==> src/rtl/bist_engine_if.sv <==
// Signal bundle between the BIST engine, its test controller and the SRAM macro.
interface bist_engine_if;
  localparam int unsigned AW = 8;
  localparam int unsigned DW = 4;

  logic [3:0]    select;
  logic [DW-1:0] dat_in;
  logic [DW-1:0] dat_out;
  logic [AW-1:0] addr_out;
  logic          w_en;
  logic          op_done;
  logic          fail;

  modport master (
    input  select,
    input  dat_in,
    output dat_out,
    output addr_out,
    output w_en,
    output op_done,
    output fail
  );

  modport slave (
    output select,
    output dat_in,
    input  dat_out,
    input  addr_out,
    input  w_en,
    input  op_done,
    input  fail
  );
endinterface

==> src/rtl/bist_engine.sv <==
// March-style BIST engine for a 256 x 4 single-port SRAM: six selectable
// algorithms, one memory operation per cycle, sticky miscompare flag.
module bist_engine (
  input  logic          clk,
  input  logic          rst_n,
  bist_engine_if.master bus
);
  localparam int unsigned AW = 8;
  localparam int unsigned DW = 4;
  localparam int unsigned EW = 3;
  localparam int unsigned OW = 2;
  localparam int unsigned SW = 4;

  typedef enum logic [1:0] {S_IDLE, S_RUN, S_DONE} state_t;

  // Op code {write, data}; data: 0 = zeros, 1 = ones, 2 = P, 3 = ~P
  localparam logic [2:0] R0 = 3'b000;
  localparam logic [2:0] R1 = 3'b001;
  localparam logic [2:0] RP = 3'b010;
  localparam logic [2:0] RN = 3'b011;
  localparam logic [2:0] W0 = 3'b100;
  localparam logic [2:0] W1 = 3'b101;
  localparam logic [2:0] WP = 3'b110;
  localparam logic [2:0] WN = 3'b111;

  typedef struct packed {
    logic          down;
    logic [OW-1:0] nops;
    logic [2:0]    op0;
    logic [2:0]    op1;
    logic [2:0]    op2;
  } elem_t;

  function automatic elem_t mk(input logic down, input logic [OW-1:0] nops,
                               input logic [2:0] a, input logic [2:0] b,
                               input logic [2:0] c);
    elem_t e;
    e.down = down;
    e.nops = nops;
    e.op0  = a;
    e.op1  = b;
    e.op2  = c;
    return e;
  endfunction

  // Element table for every algorithm; unused op slots are don't-care.
  function automatic elem_t elem_desc(input logic [SW-1:0] alg, input logic [EW-1:0] idx);
    elem_t e;
    e = mk(1'b0, 2'd1, R0, R0, R0);
    case (alg)
      4'd1: case (idx)
        3'd0:    e = mk(1'b0, 2'd1, W0, R0, R0);
        3'd1:    e = mk(1'b0, 2'd2, R0, W1, R0);
        default: e = mk(1'b1, 2'd2, R1, W0, R0);
      endcase
      4'd2: case (idx)
        3'd0:    e = mk(1'b0, 2'd1, W0, R0, R0);
        3'd1:    e = mk(1'b0, 2'd2, R0, W1, R0);
        3'd2:    e = mk(1'b0, 2'd2, R1, W0, R0);
        3'd3:    e = mk(1'b1, 2'd2, R0, W1, R0);
        3'd4:    e = mk(1'b1, 2'd2, R1, W0, R0);
        default: e = mk(1'b0, 2'd1, R0, R0, R0);
      endcase
      4'd3: case (idx)
        3'd0:    e = mk(1'b0, 2'd1, W0, R0, R0);
        3'd1:    e = mk(1'b0, 2'd2, R0, W1, R0);
        3'd2:    e = mk(1'b1, 2'd2, R1, W0, R0);
        default: e = mk(1'b0, 2'd1, R0, R0, R0);
      endcase
      4'd4: case (idx)
        3'd0:    e = mk(1'b0, 2'd1, W0, R0, R0);
        3'd1:    e = mk(1'b0, 2'd3, R0, W1, R1);
        3'd2:    e = mk(1'b1, 2'd3, R1, W0, R0);
        default: e = mk(1'b0, 2'd1, R0, R0, R0);
      endcase
      4'd5: case (idx)
        3'd0:    e = mk(1'b0, 2'd1, WP, R0, R0);
        3'd1:    e = mk(1'b0, 2'd1, RP, R0, R0);
        3'd2:    e = mk(1'b0, 2'd1, WN, R0, R0);
        default: e = mk(1'b0, 2'd1, RN, R0, R0);
      endcase
      default: case (idx)
        3'd0:    e = mk(1'b0, 2'd1, W0, R0, R0);
        3'd1:    e = mk(1'b0, 2'd2, R0, W1, R0);
        default: e = mk(1'b0, 2'd1, R1, R0, R0);
      endcase
    endcase
    return e;
  endfunction

  function automatic logic [EW-1:0] n_elems(input logic [SW-1:0] alg);
    case (alg)
      4'd1:    return 3'd3;
      4'd2:    return 3'd6;
      4'd3:    return 3'd4;
      4'd4:    return 3'd4;
      4'd5:    return 3'd4;
      4'd6:    return 3'd3;
      default: return 3'd0;
    endcase
  endfunction

  // Background value for a data code; P alternates on the address LSB.
  function automatic logic [DW-1:0] bg(input logic [1:0] code, input logic odd);
    case (code)
      2'd0:    return 4'b0000;
      2'd1:    return 4'b1111;
      2'd2:    return odd ? 4'b1010 : 4'b0101;
      default: return odd ? 4'b0101 : 4'b1010;
    endcase
  endfunction

  function automatic logic [2:0] op_sel(input elem_t e, input logic [OW-1:0] i);
    case (i)
      2'd0:    return e.op0;
      2'd1:    return e.op1;
      default: return e.op2;
    endcase
  endfunction

  state_t        state_q, state_d;
  logic [SW-1:0] sel_q, sel_d;
  logic [EW-1:0] elem_q, elem_d;
  logic [OW-1:0] opi_q, opi_d;
  logic [AW-1:0] addr_q, addr_d;
  logic [DW-1:0] dat_out_q, dat_out_d;
  logic          w_en_q, w_en_d;
  logic          op_done_q, op_done_d;
  logic          fail_q, fail_d;

  elem_t         cur_e, nxt_e, ld_e;
  logic [2:0]    cur_op, ld_op;
  logic          load_op;
  logic          sel_valid;

  always_ff @(posedge clk or negedge rst_n) begin
    if (!rst_n) begin
      state_q   <= S_IDLE;
      sel_q     <= '0;
      elem_q    <= '0;
      opi_q     <= '0;
      addr_q    <= '0;
      dat_out_q <= '0;
      w_en_q    <= 1'b0;
      op_done_q <= 1'b0;
      fail_q    <= 1'b0;
    end else begin
      state_q   <= state_d;
      sel_q     <= sel_d;
      elem_q    <= elem_d;
      opi_q     <= opi_d;
      addr_q    <= addr_d;
      dat_out_q <= dat_out_d;
      w_en_q    <= w_en_d;
      op_done_q <= op_done_d;
      fail_q    <= fail_d;
    end
  end

  // Next state, counters and the registered outputs of the next op.
  always_comb begin
    state_d   = state_q;
    sel_d     = sel_q;
    elem_d    = elem_q;
    opi_d     = opi_q;
    addr_d    = addr_q;
    dat_out_d = '0;
    w_en_d    = 1'b0;
    op_done_d = 1'b0;
    fail_d    = fail_q;
    load_op   = 1'b0;
    sel_valid = (bus.select >= 4'd1) && (bus.select <= 4'd6);
    cur_e     = elem_desc(sel_q, elem_q);
    cur_op    = op_sel(cur_e, opi_q);
    nxt_e     = elem_desc(sel_q, elem_q + 3'd1);

    case (state_q)
      S_IDLE: begin
        if (sel_valid) begin
          sel_d   = bus.select;
          fail_d  = 1'b0;
          elem_d  = '0;
          opi_d   = '0;
          addr_d  = '0;
          state_d = S_RUN;
          load_op = 1'b1;
        end
      end
      S_RUN: begin
        if (bus.select != sel_q) begin
          state_d = S_IDLE;
          elem_d  = '0;
          opi_d   = '0;
          addr_d  = '0;
        end else begin
          if (!cur_op[2] && (bus.dat_in != bg(cur_op[1:0], addr_q[0])))
            fail_d = 1'b1;
          if (opi_q != (cur_e.nops - 2'd1)) begin
            opi_d   = opi_q + 2'd1;
            load_op = 1'b1;
          end else begin
            opi_d = '0;
            if (addr_q != (cur_e.down ? 8'h00 : 8'hFF)) begin
              addr_d  = cur_e.down ? (addr_q - 8'd1) : (addr_q + 8'd1);
              load_op = 1'b1;
            end else if ((elem_q + 3'd1) == n_elems(sel_q)) begin
              state_d   = S_DONE;
              op_done_d = 1'b1;
              elem_d    = '0;
              addr_d    = '0;
            end else begin
              elem_d  = elem_q + 3'd1;
              addr_d  = nxt_e.down ? 8'hFF : 8'h00;
              load_op = 1'b1;
            end
          end
        end
      end
      S_DONE: begin
        if (bus.select != sel_q) state_d = S_IDLE;
        else                     op_done_d = 1'b1;
      end
      default: state_d = S_IDLE;
    endcase

    ld_e  = elem_desc(sel_d, elem_d);
    ld_op = op_sel(ld_e, opi_d);
    if (load_op) begin
      w_en_d    = ld_op[2];
      dat_out_d = ld_op[2] ? bg(ld_op[1:0], addr_d[0]) : 4'b0000;
    end
  end

  assign bus.addr_out = addr_q;
  assign bus.dat_out  = dat_out_q;
  assign bus.w_en     = w_en_q;
  assign bus.op_done  = op_done_q;
  assign bus.fail     = fail_q;
endmodule

==> src/flat_wrapper.sv <==
// flat-port wrapper written by rule: the top's interface ports become plain ports
module bist_engine_flat 
  (clk, rst_n, bus_select, bus_dat_in, bus_dat_out, bus_addr_out, bus_w_en, bus_op_done, bus_fail);
  bist_engine_if bus_i ();
  input  logic clk;
  input  logic rst_n;
  input wire logic [$bits(bus_i.select)-1:0] bus_select;
  input wire logic [$bits(bus_i.dat_in)-1:0] bus_dat_in;
  output wire logic [$bits(bus_i.dat_out)-1:0] bus_dat_out;
  output wire logic [$bits(bus_i.addr_out)-1:0] bus_addr_out;
  output wire logic [$bits(bus_i.w_en)-1:0] bus_w_en;
  output wire logic [$bits(bus_i.op_done)-1:0] bus_op_done;
  output wire logic [$bits(bus_i.fail)-1:0] bus_fail;
  assign bus_i.select = bus_select;
  assign bus_i.dat_in = bus_dat_in;
  assign bus_dat_out = bus_i.dat_out;
  assign bus_addr_out = bus_i.addr_out;
  assign bus_w_en = bus_i.w_en;
  assign bus_op_done = bus_i.op_done;
  assign bus_fail = bus_i.fail;
  bist_engine u_core (.clk(clk), .rst_n(rst_n), .bus(bus_i));
endmodule
==> config.mk <==
export PLATFORM = ihp-sg13g2
export DESIGN_NAME = bist_engine_flat
export DESIGN_NICKNAME = d
export VERILOG_FILES = /design/src/rtl/bist_engine_if.sv /design/src/rtl/bist_engine.sv /design/src/flat_wrapper.sv
export SDC_FILE = /design/constraint.sdc
export NUM_CORES = 1
export LEC_CHECK = 0
export BUFFER_PORTS_ARGS = -buffer_cell sg13g2_buf_2
export CAP_MARGIN = 10
export CORE_ASPECT_RATIO = 1.75
export CORE_UTILIZATION = 45
export DETAILED_ROUTE_END_ITERATION = 10
export GPL_ROUTABILITY_DRIVEN = 1
export SETUP_SLACK_MARGIN = 0.4
export SYNTH_ARGS = -nofsm -noshare
export SYNTH_HDL_FRONTEND = slang
export SYNTH_SLANG_ARGS = --single-unit
==> constraint.sdc <==
create_clock -name clk -period 5.2 [get_ports clk]
set_input_delay 0.26 -clock clk [delete_from_list [all_inputs] [get_ports clk]]
set_output_delay 0.26 -clock clk [all_outputs]
set_load 0.05 [all_outputs]
==> impl_metrics.env, run 1 <==
export IMPL_run_status="completed"
export IMPL_dp_cells=403
export IMPL_taps=0
export IMPL_final_cell_count_no_fill=408
export IMPL_pin_count_of_the_biggest_net_entering_global_routing=9
export IMPL_vias_per_cell=7.26
export IMPL_worstSetupStartpointType="flip-flop"
export IMPL_post_route_period_util=0.467
export IMPL_placement_cell_area_um2=4720
export IMPL_setup_skew_after_layout_ns=0.00511
export IMPL_synth_area_um2=4660
export IMPL_drt_first_iter_violations=260
export IMPL_die_w_um=112
export IMPL_gpl_final_weighted_congestion=0.457
export IMPL_fin_area_um2=4800
export IMPL_p_per_area_nw_per_um2=96.2
export IMPL_htree_num_levels=2
export IMPL_ys_types=36
export IMPL_floorplan_initialDensity=0.462
export IMPL_finalMaxSlewViolations=0
export IMPL_all_layer_gr_usage=0.0809
export IMPL_timing_critical_path_arrival_ns=2.49
export IMPL_cts_max_path_buffers=2
export IMPL_design_die_area_um2=19000
export IMPL_cp_cell_sequence="buf_1 -> buf_1 -> nor2_1 -> a22oi_1 -> and4_1 -> nor3_2 -> or3_1 -> a221oi_1 -> nand4_1 -> o21ai_1 -> a221oi_1 -> nor3_1"
export IMPL_yosysTopAreaCell="dfrbpq_1"
export IMPL_timing_max_slew_rel_slack=0.789
export IMPL_clk_latency_ns=0.19
export IMPL_critical_path_required_ns=5.27
export IMPL_critical_path_slowest_cell="a221oi_1"
export IMPL_totalWireLength_um=10900
export IMPL_synthesis_instances=381
export IMPL_worstSetupEndpointType="flip-flop"
export IMPL_overflow=0
export IMPL_insertedDiodeCount=0
export IMPL_post_cts_setup_buffer_count=0
export IMPL_rows=35
export IMPL_tritoncts="built"
export IMPL_clock_buffers_created_by_tritoncts=5
export IMPL_mappedNetlistNets=391
export IMPL_ant_nets=0
export IMPL_yosysWarningCount=1
export IMPL_worst_setup_path_type="flip-flop to flip-flop"
export IMPL_finalNetCount=420
export IMPL_wire_per_inst_um=26.7
export IMPL_vdd_ir_drop_max_mv=0.986
export IMPL_fanout_violations=0
export IMPL_post_cts_gate_resize_count=0
export IMPL_clock_tree_root_cell="buf_4"
export IMPL_post_dp_hpwl_um=8960
export IMPL_worst_path_max_fanout=8
export IMPL_fmaxAchievable_ghz=0.412
export IMPL_cap_violations=0
export IMPL_syn_mean_instance_area_um2=12.2
export IMPL_fin_tns_setup_ns=0
export IMPL_finalSetupViolCount=0
export IMPL_ios=25
export IMPL_worst_setup_hold_path_clk_slew_ns=0.05
export IMPL_ys_seq_area_frac=0.252
export IMPL_holdBufCountCts=0
export IMPL_ys_dominant_reg_cell="dfrbpq_1"
export IMPL_drt_pre_antenna_iters=5
export IMPL_die_h_um=170
export IMPL_netlist_area_leader_share=0.252
export IMPL_yosys_top_cells_area="dfrbpq_1, o21ai_1, nor2_1"
export IMPL_layout_area_overhead_vs_synth_pct=2.92
export IMPL_grt_setup_unrepaired="no"
export IMPL_post_synth_most_frequent_cells="nor2_1, o21ai_1, nand2_1"
export IMPL_worst_slew_pin_transition_ns=0.530
export IMPL_port_buffers=24
export IMPL_layout_drive_gt1_share=0.0907
export IMPL_hold_class="primary input to async pin"
export IMPL_grt_first_pass_wirelength_um=17000
export IMPL_antenna_found_initial=0
export IMPL_fp_coreArea_um2=10100
export IMPL_final_min_clock_period_ns=2.43
export IMPL_total_leakage_power_uw=0.341
export IMPL_nFillCells=664
export IMPL_first_global_vias=2610
export IMPL_hold_violations=0
export IMPL_remaining_drc_errors=0
export IMPL_p_total_uw=462
export IMPL_clock_sinks=24
export IMPL_slowest_delay_ns=0.35
export IMPL_route_vias_total=2962
export IMPL_ys_seq_elements=24
## per-stage QoR
step                 util  hold WS (ns)  setup WS (ns)
finish              0.475         0.272           2.77
global route        0.475         0.269           2.53
CTS                 0.475         0.271           2.79
detailed placement  0.468         0.314           2.74
global placement    0.468         0.308           2.71
floorplan               -         0.349           3.18
## layout make-up
type / instances / area (um^2) / share of cell area
multi-input combinational: 310 / 3050 / 0.636
sequential: 24 / 1180 / 0.245
timing repair buffer: 44 / 363 / 0.0756
inverter: 25 / 136 / 0.0284
clock buffer: 5 / 72.6 / 0.0151
## routing by layer
layer	global-route usage	up-vias	wire length (um)
Metal1	-	1418	-
Metal4	0.00377	4	1150
Metal5	0	-	8
Metal2	0.249	1348	6030
Metal3	0.0913	192	3700
## critical path, delay by kind of cell, from the launching register on
| kind | cells | cell delay, ns |
|---|---|---|
| compound gates | 4 | 0.75 |
| buf+inv | 2 | 0.36 |
| flops | 1 | 0.28 |
| simple gates | 6 | 0.92 |
## worst paths after layout
| check | from | cells after the start | end | slack, ns |
|---|---|---|---|---|
| max | u_core.elem_q[1]$_DFF_PN0_ | 12 | u_core.bus.dat_out[1]$_DFF_PN0_ | 2.77 |
| min | rst_n | 1 | u_core.bus.dat_out[1]$_DFF_PN0_ | 0.27 |
| max reg2reg | u_core.elem_q[1]$_DFF_PN0_ | 12 | u_core.bus.dat_out[1]$_DFF_PN0_ | 2.77 |
| min reg2reg | u_core.bus.fail$_DFFE_PN0P_ | 1 | u_core.bus.fail$_DFFE_PN0P_ | 0.33 |
| min in group clk | u_core.bus.fail$_DFFE_PN0P_ | 1 | u_core.bus.fail$_DFFE_PN0P_ | 0.33 |
| max in group asynchronous | rst_n | 3 | u_core.bus.addr_out[2]$_DFFE_PN0P_ | 4.42 |
## power by group
part | switching [uW] | total (uW) | internal [uW]
logic | 77.0 | 121 | 44.2
clock network | 41.3 | 77.2 | 35.5
registers | 6.00 | 263 | 257
## cell families after synthesis
family                 Yosys count  synth area share
XOR/XNOR                         9            0.0280
AND/OR/NAND/NOR                183             0.353
AO/OA/AOI/OAI                  108             0.234
flip-flops                      24             0.252
multiplexers                    10            0.0389
buffers and inverters           47            0.0934
## cells in the final DEF, fill, tap and decap left out
cell type and count:
xor2_1 3, nand3b_1 2, dfrbpq_1 24, nand2_1 39
or4_1 1, or3_1 7, mux2_1 10, xnor2_1 6
nand2_2 1, a21o_2 1, nor3_1 16, nor4_2 1
and2_1 11, buf_1 20, nor2b_1 9, a21oi_2 1
nor2b_2 1, nand2b_1 11, a22oi_1 12, and4_1 2
a221oi_1 8, nor4_1 7, nor2_1 43, nand4_1 8
or2_1 6, o21ai_1 43, a21o_1 10, nor3_2 2
inv_1 25, buf_4 5, buf_2 24, a21oi_1 33
and3_1 5, nand3_1 10, and4_2 1
## sequential cells by signal, indices dropped and copies added, names as in the netlist
name                 cells
u_core.state_q           2
u_core.sel_q             4
u_core.bus.dat_out       2
u_core.elem_q            3
u_core.bus.fail          1
u_core.bus.op_done       1
u_core.bus.addr_out      8
u_core.opi_q             2
u_core.bus.w_en          1
(Power assumes the default switching activity.)
==> run 2: changes to the inputs <==
Settings changed: ABC_AREA from default to 1.
Clock period 5.2 ns to 2.5 ns, I/O delays scaled along.
==> run 2 against run 1 <==
Final area up 8.3%; critical path type unchanged; clock-buffer cell count unchanged; first-iteration DRC count down 0.77%; largest power group unchanged.
==> impl_metrics.env, run 2 <==
export IMPL_r2r_start="u_core.sel_q[2]$_DFF_PN0_"
export IMPL_port_buffers=24
export IMPL_design_die_area_um2=16900
export IMPL_yosysWarningCount=1
export IMPL_fmaxAchievable_ghz=0.426
export IMPL_fanout_violations=0
export IMPL_overflow=0
export IMPL_p_total_uw=1100
export IMPL_ys_types=26
export IMPL_tritoncts="built"
export IMPL_mappedNetlistNets=358
export IMPL_yosys_top_cells_area="dfrbpq_1, nand2_1, o21ai_1"
export IMPL_ant_nets=0
export IMPL_most_used_cells_in_the_layout_excluding_fill_and_tap_cells="buf_1, nand2_1, inv_1"
export IMPL_hold_class="primary input to async pin"
export IMPL_cts_max_path_buffers=2
export IMPL_r2r_end="u_core.bus.dat_out[1]$_DFF_PN0_"
export IMPL_hold_violations=0
export IMPL_layout_drive_gt1_share=0.260
export IMPL_reg2reg_depth=24
export IMPL_final_min_clock_period_ns=2.35
export IMPL_worst_slew_pin_transition_ns=0.333
export IMPL_clock_buffers_created_by_tritoncts=5
export IMPL_area_sequential_um2=1190
export IMPL_fp_coreArea_um2=8530
export IMPL_worstSetupStartpointType="flip-flop"
export IMPL_finalSetupViolCount=0
export IMPL_worst_setup_hold_path_clk_slew_ns=0.05
export IMPL_worst_setup_path_type="flip-flop to flip-flop"
export IMPL_all_layer_gr_usage=0.0814
export IMPL_clk_latency_ns=0.19
export IMPL_netlist_area_leader_share=0.296
export IMPL_layout_commonest_cell="buf_1"
export IMPL_timing_critical_path_arrival_ns=2.42
export IMPL_finalMaxSlewViolations=0
export IMPL_worst_r2r_setup_slack_ns=0.15
export IMPL_fin_tns_setup_ns=0
export IMPL_route_vias_total=2779
export IMPL_htree_num_levels=2
export IMPL_insertedDiodeCount=0
export IMPL_drt_pre_antenna_iters=4
export IMPL_metal3WireLength_um=2610
export IMPL_finalNetCount=492
export IMPL_run_status="completed"
export IMPL_taps=0
export IMPL_synth_area_um2=3970
export IMPL_worst_path_max_fanout=5
export IMPL_gpl_final_weighted_congestion=0.459
export IMPL_ys_seq_elements=24
export IMPL_clock_sinks=24
export IMPL_antenna_found_initial=0
export IMPL_ys_dominant_reg_cell="dfrbpq_1"
export IMPL_remaining_drc_errors=0
export IMPL_worst_setup_path_endpoint="u_core.bus.dat_out[1]$_DFF_PN0_"
export IMPL_total_metal4_wirelength_after_detailed_routing_um=1770
export IMPL_crit_path_start="u_core.sel_q[2]$_DFF_PN0_"
export IMPL_yosysTopAreaCell="dfrbpq_1"
export IMPL_layout_area_overhead_vs_synth_pct=30.8
export IMPL_dp_worst_setup_slack_ns=-0.0197
export IMPL_postLayoutSetupSlackWorst_ns=0.151
export IMPL_largest_register_ffs=8
export IMPL_multi_input_comb_area_um2=2620
export IMPL_grt_first_pass_wirelength_um=15100
export IMPL_die_w_um=106
export IMPL_p_per_area_nw_per_um2=212
export IMPL_die_h_um=159
export IMPL_synth_most_common_cell="nand2_1"
export IMPL_highest_routing_layer_actually_used="Metal4"
export IMPL_wire_per_inst_um=20.6
export IMPL_cap_violations=0
export IMPL_critical_path_required_ns=2.57
export IMPL_post_dp_hpwl_um=7290
export IMPL_ys_seq_area_frac=0.296
export IMPL_drt_first_iter_violations=258
export IMPL_grt_setup_unrepaired="yes"
export IMPL_totalWireLength_um=9900
export IMPL_pin_count_of_the_biggest_net_entering_global_routing=9
export IMPL_total_leakage_power_uw=0.235
export IMPL_ios=25
export IMPL_nFillCells=481
export IMPL_routedLengthmetal2_um=5510
export IMPL_clock_tree_root_cell="buf_4"
export IMPL_worstSetupEndpointType="flip-flop"
export IMPL_post_route_period_util=0.940
export IMPL_timing_max_slew_rel_slack=0.867
export IMPL_vias_per_cell=5.79
export IMPL_vdd_ir_drop_max_mv=6.20
export IMPL_rows=32
export IMPL_syn_mean_instance_area_um2=11.4
export IMPL_floorplan_initialDensity=0.466
export IMPL_post_synth_most_frequent_cells="nand2_1, inv_1, nor2_1"
export IMPL_first_global_vias=2408
export IMPL_synthesis_instances=348
export IMPL_setup_skew_after_layout_ns=0.00677
## run 2: cell types whose count changed after synthesis, sizes merged, moves of 7 or more
cell,before,now
a21oi,34,16
mux2,10,0
buf,22,3
a221oi,8,1
nand2,40,84
and2,11,0
or3,7,0
nor4,8,1
nor3,18,11
nor2,43,52
inv,25,50
## run 2: logic make-up after synthesis
group	after synthesis	synth area share
and+or+nand+nor	193	0.417
AOI/OAI and AO/OA	67	0.167
buffers and inverters	53	0.0799
DFF	24	0.296
xor gates and xnor gates	11	0.0402
## run 2: layout make-up
type	count	area share
clock buffers	5	0.0140
inverters	50	0.0548
multi-input cells	271	0.503
flip-flops and latches	24	0.229
repair buffers	130	0.199
## run 2: stage by stage
step | std cells | hold WS [ns] | utilization | cell area, um^2
after floorplan | 348 | 0.222 | - | 3970
after global placement | 392 | 0.292 | 0.506 | 4320
after detailed placement | 392 | 0.301 | 0.506 | 4320
after CTS | 460 | 0.139 | 0.585 | 5000
after global routing | 480 | 0.139 | 0.609 | 5200
final | 480 | 0.141 | 0.609 | 5200
## run 2: worst min-delay path by stage
| stage | start | cells after the start | end |
|---|---|---|---|
| after floorplan | rst_n | 0 | u_core.bus.addr_out[0]$_DFF_PN0_ |
| after global placement | u_core.bus.fail$_DFFE_PN0P_ | 2 | u_core.bus.fail$_DFFE_PN0P_ |
| after detailed placement | u_core.bus.fail$_DFFE_PN0P_ | 2 | u_core.bus.fail$_DFFE_PN0P_ |
| after CTS | rst_n | 1 | u_core.elem_q[2]$_DFF_PN0_ |
| after global routing | rst_n | 1 | u_core.elem_q[2]$_DFF_PN0_ |
| final | rst_n | 1 | u_core.elem_q[2]$_DFF_PN0_ |
## run 2: repair_timing
action,in CTS,in global routing
hold buffers,0,0
endpoints found under the setup margin,9,11
setup buffers,63,20
pin swaps,22,18
resized for setup,36,15
## run 2: where the power goes
group / internal (uW) / switching [uW] / total, uW
logic: 137 / 235 / 372
clock network: 73.8 / 82.3 / 156
registers: 558 / 15.4 / 573
total: 769 / 333 / 1100
## run 2: per-layer routing
metal | vias to the layer above | GRT usage
Metal1 | 1418 | -
Metal2 | 1170 | 0.253
Metal3 | 191 | 0.0753
Metal4 | 0 | 0.0176
Metal5 | - | 0
## run 2: critical path, cell delays in order, from the launching register on
cell      delay, ns
dfrbpq_2       0.21
nor2_2         0.05
nand3_1        0.06
nand2_2        0.08
nand2_2        0.05
nand3_1        0.19
buf_2          0.16
buf_1          0.09
nand2_1        0.04
nand3_1        0.09
nor2_2         0.11
nand4_1        0.16
buf_2          0.13
nand2_2        0.03
buf_2          0.08
nor2_2         0.04
nor2b_2        0.10
nand2_2        0.11
nor3_2         0.14
nor2_1         0.05
nand2_1        0.05
nand2_2        0.05
nand2_2        0.03
nand2_2        0.07
nor2_1         0.06
